File: config.mk
export PLATFORM = asap7
export DESIGN_NAME = instr_sequencer
export DESIGN_NICKNAME = d
export VERILOG_FILES = /design/src/rtl/instr_sequencer.sv
export SDC_FILE = /design/constraint.sdc
export NUM_CORES = 1
export LEC_CHECK = 0
export BUFFER_PORTS_ARGS = -buffer_cell BUFx2_ASAP7_75t_R
export CORE_AREA = 2 2 9.2 9.4
export CORNER = TC
export CTS_CLUSTER_DIAMETER = 10
export CTS_CLUSTER_SIZE = 12
export DETAILED_ROUTE_END_ITERATION = 16
export DIE_AREA = 0 0 11.2 11.4
export GPL_TIMING_DRIVEN = 0
export PLACE_DENSITY = 0.74
export RECOVER_POWER = 50
export SLEW_MARGIN = 40
export SYNTH_ARGS = -nofsm -noshare
export SYNTH_HDL_FRONTEND = slang
export SYNTH_SLANG_ARGS = --single-unit
export TNS_END_PERCENT = 5
File: constraint.sdc
# times in ps, capacitances in fF
create_clock -name clk -period 310 [get_ports clk]
set_clock_uncertainty 20 [all_clocks]
set_input_delay 31 -clock clk [delete_from_list [all_inputs] [get_ports clk]]
set_output_delay 31 -clock clk [all_outputs]
set_load 0.5 [all_outputs]
File: src/rtl/instr_sequencer.sv
// Multi-cycle FETCH/DECODE/EXEC/MEM/WB/RETIRE sequencer for the 8-bit core's datapath.
// All outputs are flops loaded from the next-state decode, so no input reaches an output combinationally.
module instr_sequencer #(
   parameter int MEM_TIMEOUT = 8
) (
   input  logic       clk,
   input  logic       reset,
   input  logic       run,
   input  logic       step,
   input  logic       halt_req,
   input  logic [2:0] opcode,
   input  logic       mem_ready,
   output logic       ir_load,
   output logic       alu_en,
   output logic       mem_rd_en,
   output logic       mem_wr_en,
   output logic       reg_write_en,
   output logic       pc_en,
   output logic       busy,
   output logic       fault,
   output logic [2:0] state,
   output logic [7:0] instr_count
);

   typedef enum logic [2:0] {
      S_IDLE   = 3'd0,
      S_FETCH  = 3'd1,
      S_DECODE = 3'd2,
      S_EXEC   = 3'd3,
      S_MEM    = 3'd4,
      S_WB     = 3'd5,
      S_RETIRE = 3'd6,
      S_FAULT  = 3'd7
   } state_t;

   localparam logic [2:0] OP_LW     = 3'b110;
   localparam logic [2:0] OP_SW     = 3'b111;
   localparam logic [7:0] WAIT_LAST = 8'(MEM_TIMEOUT - 1);

   state_t     state_q, state_d;
   logic [2:0] op_q, op_d;
   logic       step_mode_q, step_mode_d;
   logic [7:0] wait_q, wait_d;
   logic [7:0] cnt_q, cnt_d;
   logic       ir_load_q, ir_load_d;
   logic       alu_en_q, alu_en_d;
   logic       mem_rd_en_q, mem_rd_en_d;
   logic       mem_wr_en_q, mem_wr_en_d;
   logic       reg_write_en_q, reg_write_en_d;
   logic       pc_en_q, pc_en_d;
   logic       busy_q, busy_d;
   logic       fault_q, fault_d;

   always_comb begin
      state_d     = state_q;
      op_d        = op_q;
      step_mode_d = step_mode_q;
      wait_d      = wait_q;
      cnt_d       = cnt_q;
      case (state_q)
         S_IDLE: begin
            if (run) begin
               state_d     = S_FETCH;
               step_mode_d = 1'b0;
            end else if (step) begin
               state_d     = S_FETCH;
               step_mode_d = 1'b1;
            end
         end
         S_FETCH:  state_d = S_DECODE;
         S_DECODE: begin
            op_d    = opcode;
            state_d = S_EXEC;
         end
         S_EXEC: begin
            wait_d  = 8'd0;
            state_d = (op_q == OP_LW || op_q == OP_SW) ? S_MEM : S_WB;
         end
         S_MEM: begin
            // A ready in the last allowed cycle still completes the access.
            if (mem_ready) begin
               state_d = (op_q == OP_SW) ? S_RETIRE : S_WB;
            end else if (wait_q == WAIT_LAST) begin
               state_d = S_FAULT;
            end else begin
               wait_d = wait_q + 8'd1;
            end
         end
         S_WB:     state_d = S_RETIRE;
         S_RETIRE: begin
            cnt_d   = cnt_q + 8'd1;
            state_d = (run && !halt_req && !step_mode_q) ? S_FETCH : S_IDLE;
         end
         default:  state_d = S_FAULT;
      endcase

      ir_load_d      = (state_d == S_FETCH);
      alu_en_d       = (state_d == S_EXEC);
      mem_rd_en_d    = (state_d == S_MEM) && (op_d == OP_LW);
      mem_wr_en_d    = (state_d == S_MEM) && (op_d == OP_SW);
      reg_write_en_d = (state_d == S_WB);
      pc_en_d        = (state_d == S_RETIRE);
      busy_d         = (state_d != S_IDLE) && (state_d != S_FAULT);
      fault_d        = (state_d == S_FAULT);
   end

   always_ff @(posedge clk or negedge reset) begin
      if (!reset) begin
         state_q        <= S_IDLE;
         op_q           <= 3'b000;
         step_mode_q    <= 1'b0;
         wait_q         <= 8'd0;
         cnt_q          <= 8'd0;
         ir_load_q      <= 1'b0;
         alu_en_q       <= 1'b0;
         mem_rd_en_q    <= 1'b0;
         mem_wr_en_q    <= 1'b0;
         reg_write_en_q <= 1'b0;
         pc_en_q        <= 1'b0;
         busy_q         <= 1'b0;
         fault_q        <= 1'b0;
      end else begin
         state_q        <= state_d;
         op_q           <= op_d;
         step_mode_q    <= step_mode_d;
         wait_q         <= wait_d;
         cnt_q          <= cnt_d;
         ir_load_q      <= ir_load_d;
         alu_en_q       <= alu_en_d;
         mem_rd_en_q    <= mem_rd_en_d;
         mem_wr_en_q    <= mem_wr_en_d;
         reg_write_en_q <= reg_write_en_d;
         pc_en_q        <= pc_en_d;
         busy_q         <= busy_d;
         fault_q        <= fault_d;
      end
   end

   assign state        = state_q;
   assign instr_count  = cnt_q;
   assign ir_load      = ir_load_q;
   assign alu_en       = alu_en_q;
   assign mem_rd_en    = mem_rd_en_q;
   assign mem_wr_en    = mem_wr_en_q;
   assign reg_write_en = reg_write_en_q;
   assign pc_en        = pc_en_q;
   assign busy         = busy_q;
   assign fault        = fault_q;

endmodule

==> results of run 1 <==
-- per-stage QoR --
stage          area [µm²]  hold WS [ps]
6_report             31.0          6.20
5_1_grt              31.0          6.59
4_1_cts              30.8          6.61
3_5_place_dp         28.8          37.5
3_3_place_gp         28.8          36.5
2_1_floorplan        25.4         -10.2
-- area by class of cell --
| class | count | area share, % |
|---|---|---|
| buffer | 5 | 1.41 |
| clock buffer | 7 | 2.07 |
| clock inverter | 1 | 0.283 |
| inverter | 32 | 4.71 |
| multi-input combinational | 99 | 33.9 |
| sequential | 31 | 38.0 |
| tap | 52 | 4.90 |
| tie | 31 | 4.38 |
| timing repair buffer | 44 | 10.4 |
-- per-layer routing --
metal / share of wire [%] / global-route usage, % / wire length [µm]
M4: 12 / 2.71 / 54
M6: 0 / 0 / 0
M2: 39 / 9.50 / 168
M3: 47 / 7.60 / 203
M7: 0 / 0 / 0
M5: 2.1 / 1.25 / 9
-- report_power, final --
group,switching [mW],internal (mW),leakage [nW],total [mW]
sequential,0.0308,0.154,4.98,0.185
clock,0.0411,0.0345,0.819,0.0756
combinational,0.152,0.140,14.6,0.292
-- repair_timing --
| item | in CTS | in global routing |
|---|---|---|
| resized for setup | 1 | 2 |
| endpoints found under the setup margin | 5 | 1 |
| setup buffers | 1 | 0 |
| cloned | 0 | 0 |
| hold endpoints to repair | 36 | 0 |
| hold buffers | 16 | 0 |
-- synth_stat cells --
master | count | share of area (%)
DFFASRHQNx1 | 31 | 49
INVx1 | 29 | 5.3
OR3x1 | 14 | 5.1
NOR2x1 | 12 | 4.4
AND3x1 | 11 | 4.0
NAND2x1 | 9 | 3.3
AND2x2 | 8 | 2.9
AO21x1 | 6 | 2.2
OA21x2 | 6 | 2.5
OR4x1 | 5 | 2.1
OAI21x1 | 4 | 1.9
XNOR2x2 | 4 | 2.7
AND5x1 | 3 | 1.5
AO31x2 | 3 | 2.9
AOI21x1 | 3 | 1.5
AND4x1 | 2 | 0.85
BUFx2 | 2 | 0.61
BUFx3 | 2 | 0.73
INVx2 | 2 | 0.49
OA211x2 | 2 | 0.97
AO32x1 | 1 | 0.49
AOI211x1 | 1 | 0.73
BUFx4f | 1 | 0.49
INVx3 | 1 | 0.30
NOR3x1 | 1 | 0.67
OA22x2 | 1 | 0.61
OAI22x1 | 1 | 0.61
OR5x1 | 1 | 0.49
TIEHIx1 | 1 | 0.18
XNOR2x1 | 1 | 0.73
-- state kept, by name, indices dropped and copies added, names as in the netlist, 3 cells and up --
register     cells
op_q             3
state            3
instr_count      8
wait_q           8
-- kinds of logic after synthesis --
kind of cell	count (synthesis)
and+or+nand+nor	66
buffers and inverters	37
DFF	31
AOI/OAI and AO/OA	28
xor gates and xnor gates	5
other	1
-- worst max path at each step --
stage,from,end,slack [ps],cells after the start
after floorplan,state[0]$_DFF_PN0_,instr_count[7]$_DFFE_PN0P_,4,5
after global placement,state[0]$_DFF_PN0_,instr_count[7]$_DFFE_PN0P_,-13,5
after detailed placement,state[0]$_DFF_PN0_,instr_count[7]$_DFFE_PN0P_,-13,5
after CTS,state[1]$_DFF_PN0_,wait_q[1]$_DFFE_PN0P_,8,7
after global routing,state[0]$_DFF_PN0_,instr_count[7]$_DFFE_PN0P_,4,5
final,state[0]$_DFF_PN0_,instr_count[7]$_DFFE_PN0P_,10,5
-- worst max-delay path, delay by kind of cell (launching register included) --
kind	cells	cell delay, ps
xor gates and xnor gates	1	14
buffers and inverters	1	21
DFF	1	73
and+or+nand+nor	3	157
==> impl_results.md, run 1 <==
- Outcome: completed
- Count of state elements after synthesis: 31
- Worst slew margin: approximately three fifths
- CTS max path bufs: 2
- Lkg Pwr: between 20 and 25 nW
- Post-synthesis xor/xnor area fraction: 3.40%
- Latest clock arrival within the worst-skew pair: between 50 and 60 ps
- Gpl congestion: roughly 0.54
- Worst-path clk slew: about 31 ps
- Worst-path fanout max: 9
- CP startpoint kind: flop
- Final WL: 435 µm
- TritonCTS clock tree: done
- Starting DRT DRC Count: roughly 60
- Flop2flop setup slack: 10 ps
- Chip Height: around 11 µm
- WL/cell: 1.44 µm
- Vias in the first global route: roughly 1,500
- Max Clk Rate: 3330 MHz
- Adder-Cell Fraction of Synth Area: 0%
- Mapped Area: 24.0 µm²
- Final WS setup: between 9 and 10 ps
- Max_cap viols: 0
- CP Class: reg2reg
- Fillers: ~270
- Critical-path top delay cell: DFFASRHQNx1
- Detailed Routing Iterations Pass 1: 4
- Total CTS buffers: 5
- Core Area: ~50 µm²
- Most common cell after layout, fill and taps aside: BUFx2
- Area taken by flip-flops and latches: between 10 and 15 µm²
- Placed insts: roughly 280
- Clock root cell: BUFx2
- Reg2reg start: state[0]$_DFF_PN0_
- Initial Utilization: just under 50%
- Vias per inst: 5.64
- Synth cell types: 30
- RSZ-0062 raised after global routing: no
- Via count: ~1,700
- Final Non-Filler Cells: between 300 and 400
- FP Rows: 26
- Fin. Hold Viols: 0
- Worst hold path class: in2async
- CP Capture Type: flop
- Post-Syn Area per Cell: approximately 0.14 µm²
- # DRC: 0
- Remaining antenna violation count: 0
- Overall power: 0.552 mW
- Register area share after synthesis: 48.9%
- CP Cell Sequence: INVx3, OR5x1, OR4x1, OR3x1, XNOR2x1
- PD cells: 17,800 mW/mm²
- First-pass GRT wire length: about 700 µm
- Area Overhead vs Synth: 28.7%
- PortBufs: 27
- Commonest cells after routing, fill and taps aside: BUFx2 (51), DFFASRHQNx1 (31), TIEHIx1 (31), INVx1 (29), OR3x1 (14)
- Critical Path AT: approximately 320 ps
- Peak supply drop: roughly 0.0047 V
- Half-perimeter wire length after placement: between 300 and 400 µm
- Die W: about 11 µm
- Pre-CTS WS: -13.5 ps
- Global route overflow: 0
- Post-Syn Instances: 168
- Die area: around 130 µm²
- Setup_tns: 0 ps
- Yosys warns: 1
- Final nets: approximately 260
- Main combinational cell family by area after synthesis: simple AND/OR/NAND/NOR gates
- Overall global routing resource usage: under 10%
- CP Data Required Time: between 300 and 400 ps
- N_diodes: 0
- CP max stage delay: roughly 73 ps
- Slew of the pin with the lowest slew margin: 132 ps
- Layout cell share with drive strength beyond 1: 34.4%
- Compound-cell area share of the yosys netlist: between 10% and 20%
- H-Tree Depth: 2
- Worst R2R End: instr_count[7]$_DFFE_PN0P_
- Final Util: approximately three fifths
- Simple-Gate Fraction of Synth Area: 25.2%
- Pin count of the biggest net entering global routing: 32
- Multi-input logic area: about 10 µm²
- Crit path time final: ~300 ps
- Sink Count: 31
- I/O Pins: 28
- Setup-failing EPs final: 0
- Max-slew violation count: 0
- Crit share post-route: between 90% and 100%
- R2r worst-path depth: 5
Power figures use the tool's default switching activity.
==> run 2, diff against run 1 <==
--- a/constraint.sdc
+++ b/constraint.sdc
@@ -4,3 +4,3 @@
 set_input_delay 31 -clock clk [delete_from_list [all_inputs] [get_ports clk]]
 set_output_delay 31 -clock clk [all_outputs]
-set_load 0.5 [all_outputs]
+set_load 5 [all_outputs]
==> impl_results.md, run 2 (synthesized netlist as in run 1, its figures left out) <==
- CP startpoint: state[1]$_DFF_PN0_ (was state[0]$_DFF_PN0_)
- Most common cell after layout, fill and taps aside: BUFx2 (unchanged)
- Remaining antenna violation count: 0 (unchanged)
- Crit share post-route: 97.4% (was 96.9%)
- CP Data Required Time: 321 ps (was 326 ps)
- Die area: 128 µm² (unchanged)
- Setup-failing EPs final: 0 (unchanged)
- Worst slew margin: 59.5% (was 58.6%)
- Total CTS buffers: 5 (unchanged)
- Chip Height: 11.4 µm (unchanged)
- Flop2flop setup slack: 8 ps (was 10 ps)
- Worst-path clk slew: 28 ps (was 31 ps)
- N_diodes: 0 (unchanged)
- Overall power: 0.577 mW (was 0.552 mW)
- R2r worst-path depth: 5 (unchanged)
- WHS Endpoint: ir_load$_DFF_PN0_
- First-pass GRT wire length: 725 µm (was 719 µm)
- WL M2: 169 µm (was 168 µm)
- Commonest cells after routing, fill and taps aside: BUFx2 (50), DFFASRHQNx1 (31), TIEHIx1 (31), INVx1 (29), OR3x1 (14) (was BUFx2 (51), DFFASRHQNx1 (31), TIEHIx1 (31), INVx1 (29), OR3x1 (14))
- Half-perimeter wire length after placement: 323 µm (was 320 µm)
- Layout cell share with drive strength beyond 1: 33.9% (was 34.4%)
- Worst R2R End: instr_count[7]$_DFFE_PN0P_ (unchanged)
- Global route overflow: 0 (unchanged)
- Pre-CTS WS: -10.8 ps (was -13.5 ps)
- Outcome: completed (unchanged)
- Final WL: 441 µm (was 435 µm)
- Core Area: 50.0 µm² (unchanged)
- Hold Startpoint: run
- CP Capture Type: flop (unchanged)
- DR WL M3: 207 µm (was 203 µm)
- Gpl congestion: 0.533 (was 0.540)
- # DRC: 0 (unchanged)
- PortBufs: 27 (unchanged)
- Max Clk Rate: 3310 MHz (was 3330 MHz)
- FP Rows: 26 (unchanged)
- Max_cap viols: 0 (unchanged)
- Final WS setup: 8.12 ps (was 9.50 ps)
- Slew of the pin with the lowest slew margin: 129 ps (was 132 ps)
- Wire length on M4: 47 µm (was 54 µm)
- Hold Path Depth: 4
- I/O Pins: 28 (unchanged)
- Starting DRT DRC Count: 35 (was 61)
- Sink Count: 31 (unchanged)
- Latest clock arrival within the worst-skew pair: 50 ps (was 51 ps)
- Pin count of the biggest net entering global routing: 32 (unchanged)
- Detailed Routing Iterations Pass 1: 3 (was 4)
- Crit path time final: 302 ps (was 300 ps)
- Initial Utilization: 48.0% (unchanged)
- TritonCTS clock tree: done (unchanged)
- WL/cell: 1.47 µm (was 1.44 µm)
- Overall global routing resource usage: 4.32% (was 4.27%)
- Vias in the first global route: 1,618 (was 1,508)
- Max-slew violation count: 0 (unchanged)
- CP Class: reg2reg (unchanged)
- Via count: 1,704 (was 1,702)
- Post-route cell area: 30.6 µm² (was 31.0 µm²)
- Final nets: 257 (was 258)
- Fin. Hold Viols: 0 (unchanged)
- CP startpoint kind: flop (unchanged)
- Clock root cell: BUFx2 (unchanged)
- Die W: 11.2 µm (unchanged)
- Lkg Pwr: 19.9 nW (was 20.4 nW)
- Cell Area, Placed: 28.8 µm² (unchanged)
- Peak supply drop: 0.00406 V (was 0.00473 V)
- Reg2reg start: state[1]$_DFF_PN0_ (was state[0]$_DFF_PN0_)
- RSZ-0062 raised after global routing: no (unchanged)
- Vias per inst: 5.68 (was 5.64)
- CTS max path bufs: 2 (unchanged)
- Min Hold Slack: 5.13 ps (was 6.20 ps)
- PD cells: 18,900 mW/mm² (was 17,800 mW/mm²)
- Critical Path AT: 313 ps (was 317 ps)
- Worst-path fanout max: 10 (was 9)
- H-Tree Depth: 2 (unchanged)
- Worst hold path class: in2reg (was in2async)
- Area Overhead vs Synth: 27.1% (was 28.7%)
run 2: cell count changes in the layout (fill, tap and decap cells not counted), sizes merged:
cell	before	now
BUF	56	54
run 2: worst max-delay path, cell delays in order, from the launching register on:
cell and delay [ps]:
DFFASRHQNx1 62, BUFx4f 29, OR5x1 64, OR4x1 54, OR3x1 39, XNOR2x1 14
run 2: worst max path at each step:
| stage | endpoint | depth (start not counted) |
|---|---|---|
| 2_1_floorplan | instr_count[7]$_DFFE_PN0P_ | 5 |
| 4_1_cts | wait_q[1]$_DFFE_PN0P_ | 7 |
| 5_1_grt | wait_q[1]$_DFFE_PN0P_ | 7 |
| 3_3_place_gp | instr_count[7]$_DFFE_PN0P_ | 5 |
| 3_5_place_dp | instr_count[7]$_DFFE_PN0P_ | 5 |
| 6_report | instr_count[7]$_DFFE_PN0P_ | 5 |
run 2: final cells by class:
cell class	count	area, µm²
Tap cell	52	1.52
Fill cell	288	19.5
Clock buffer	6	0.437
Buffer	5	0.437
Multi-Input combinational cell	99	10.4
Timing Repair Buffer	43	3.15
Tie cell	31	1.36
Clock inverter	1	0.0729
Sequential cell	31	11.8
Inverter	32	1.46
run 2: stage by stage:
stage               TNS, ps  utilization [%]  std cells
finish                    0             61.1        300
global route              0             61.1        300
CTS                       0             61.0        300
detailed placement    -15.8             57.6        277
global placement      -17.0             57.6        277
floorplan             -6.54                -        198
run 2: power by group:
| part | total [mW] | leakage (nW) | internal [mW] | switching [mW] |
|---|---|---|---|---|
| Sequential | 0.185 | 4.98 | 0.154 | 0.0313 |
| Combinational | 0.333 | 14.4 | 0.140 | 0.193 |
| Clock | 0.0586 | 0.486 | 0.0209 | 0.0377 |
run 2: routing by layer:
layer	share of wire (%)	vias up	GRT usage, %
M7	0	-	0
M6	0	0	0
M5	3.4	0	1.66
M4	11	19	2.40
M3	47	102	7.88
M2	38	902	9.35
M1	-	681	-
run 2: timing repair:
action                     CTS  global route
setup endpoints to repair    5             3
pin swaps                    0             0
resized for setup            0             2
hold buffers                15             0
gates cloned                 0             0
hold endpoints to repair    36             0
setup buffers                1             0
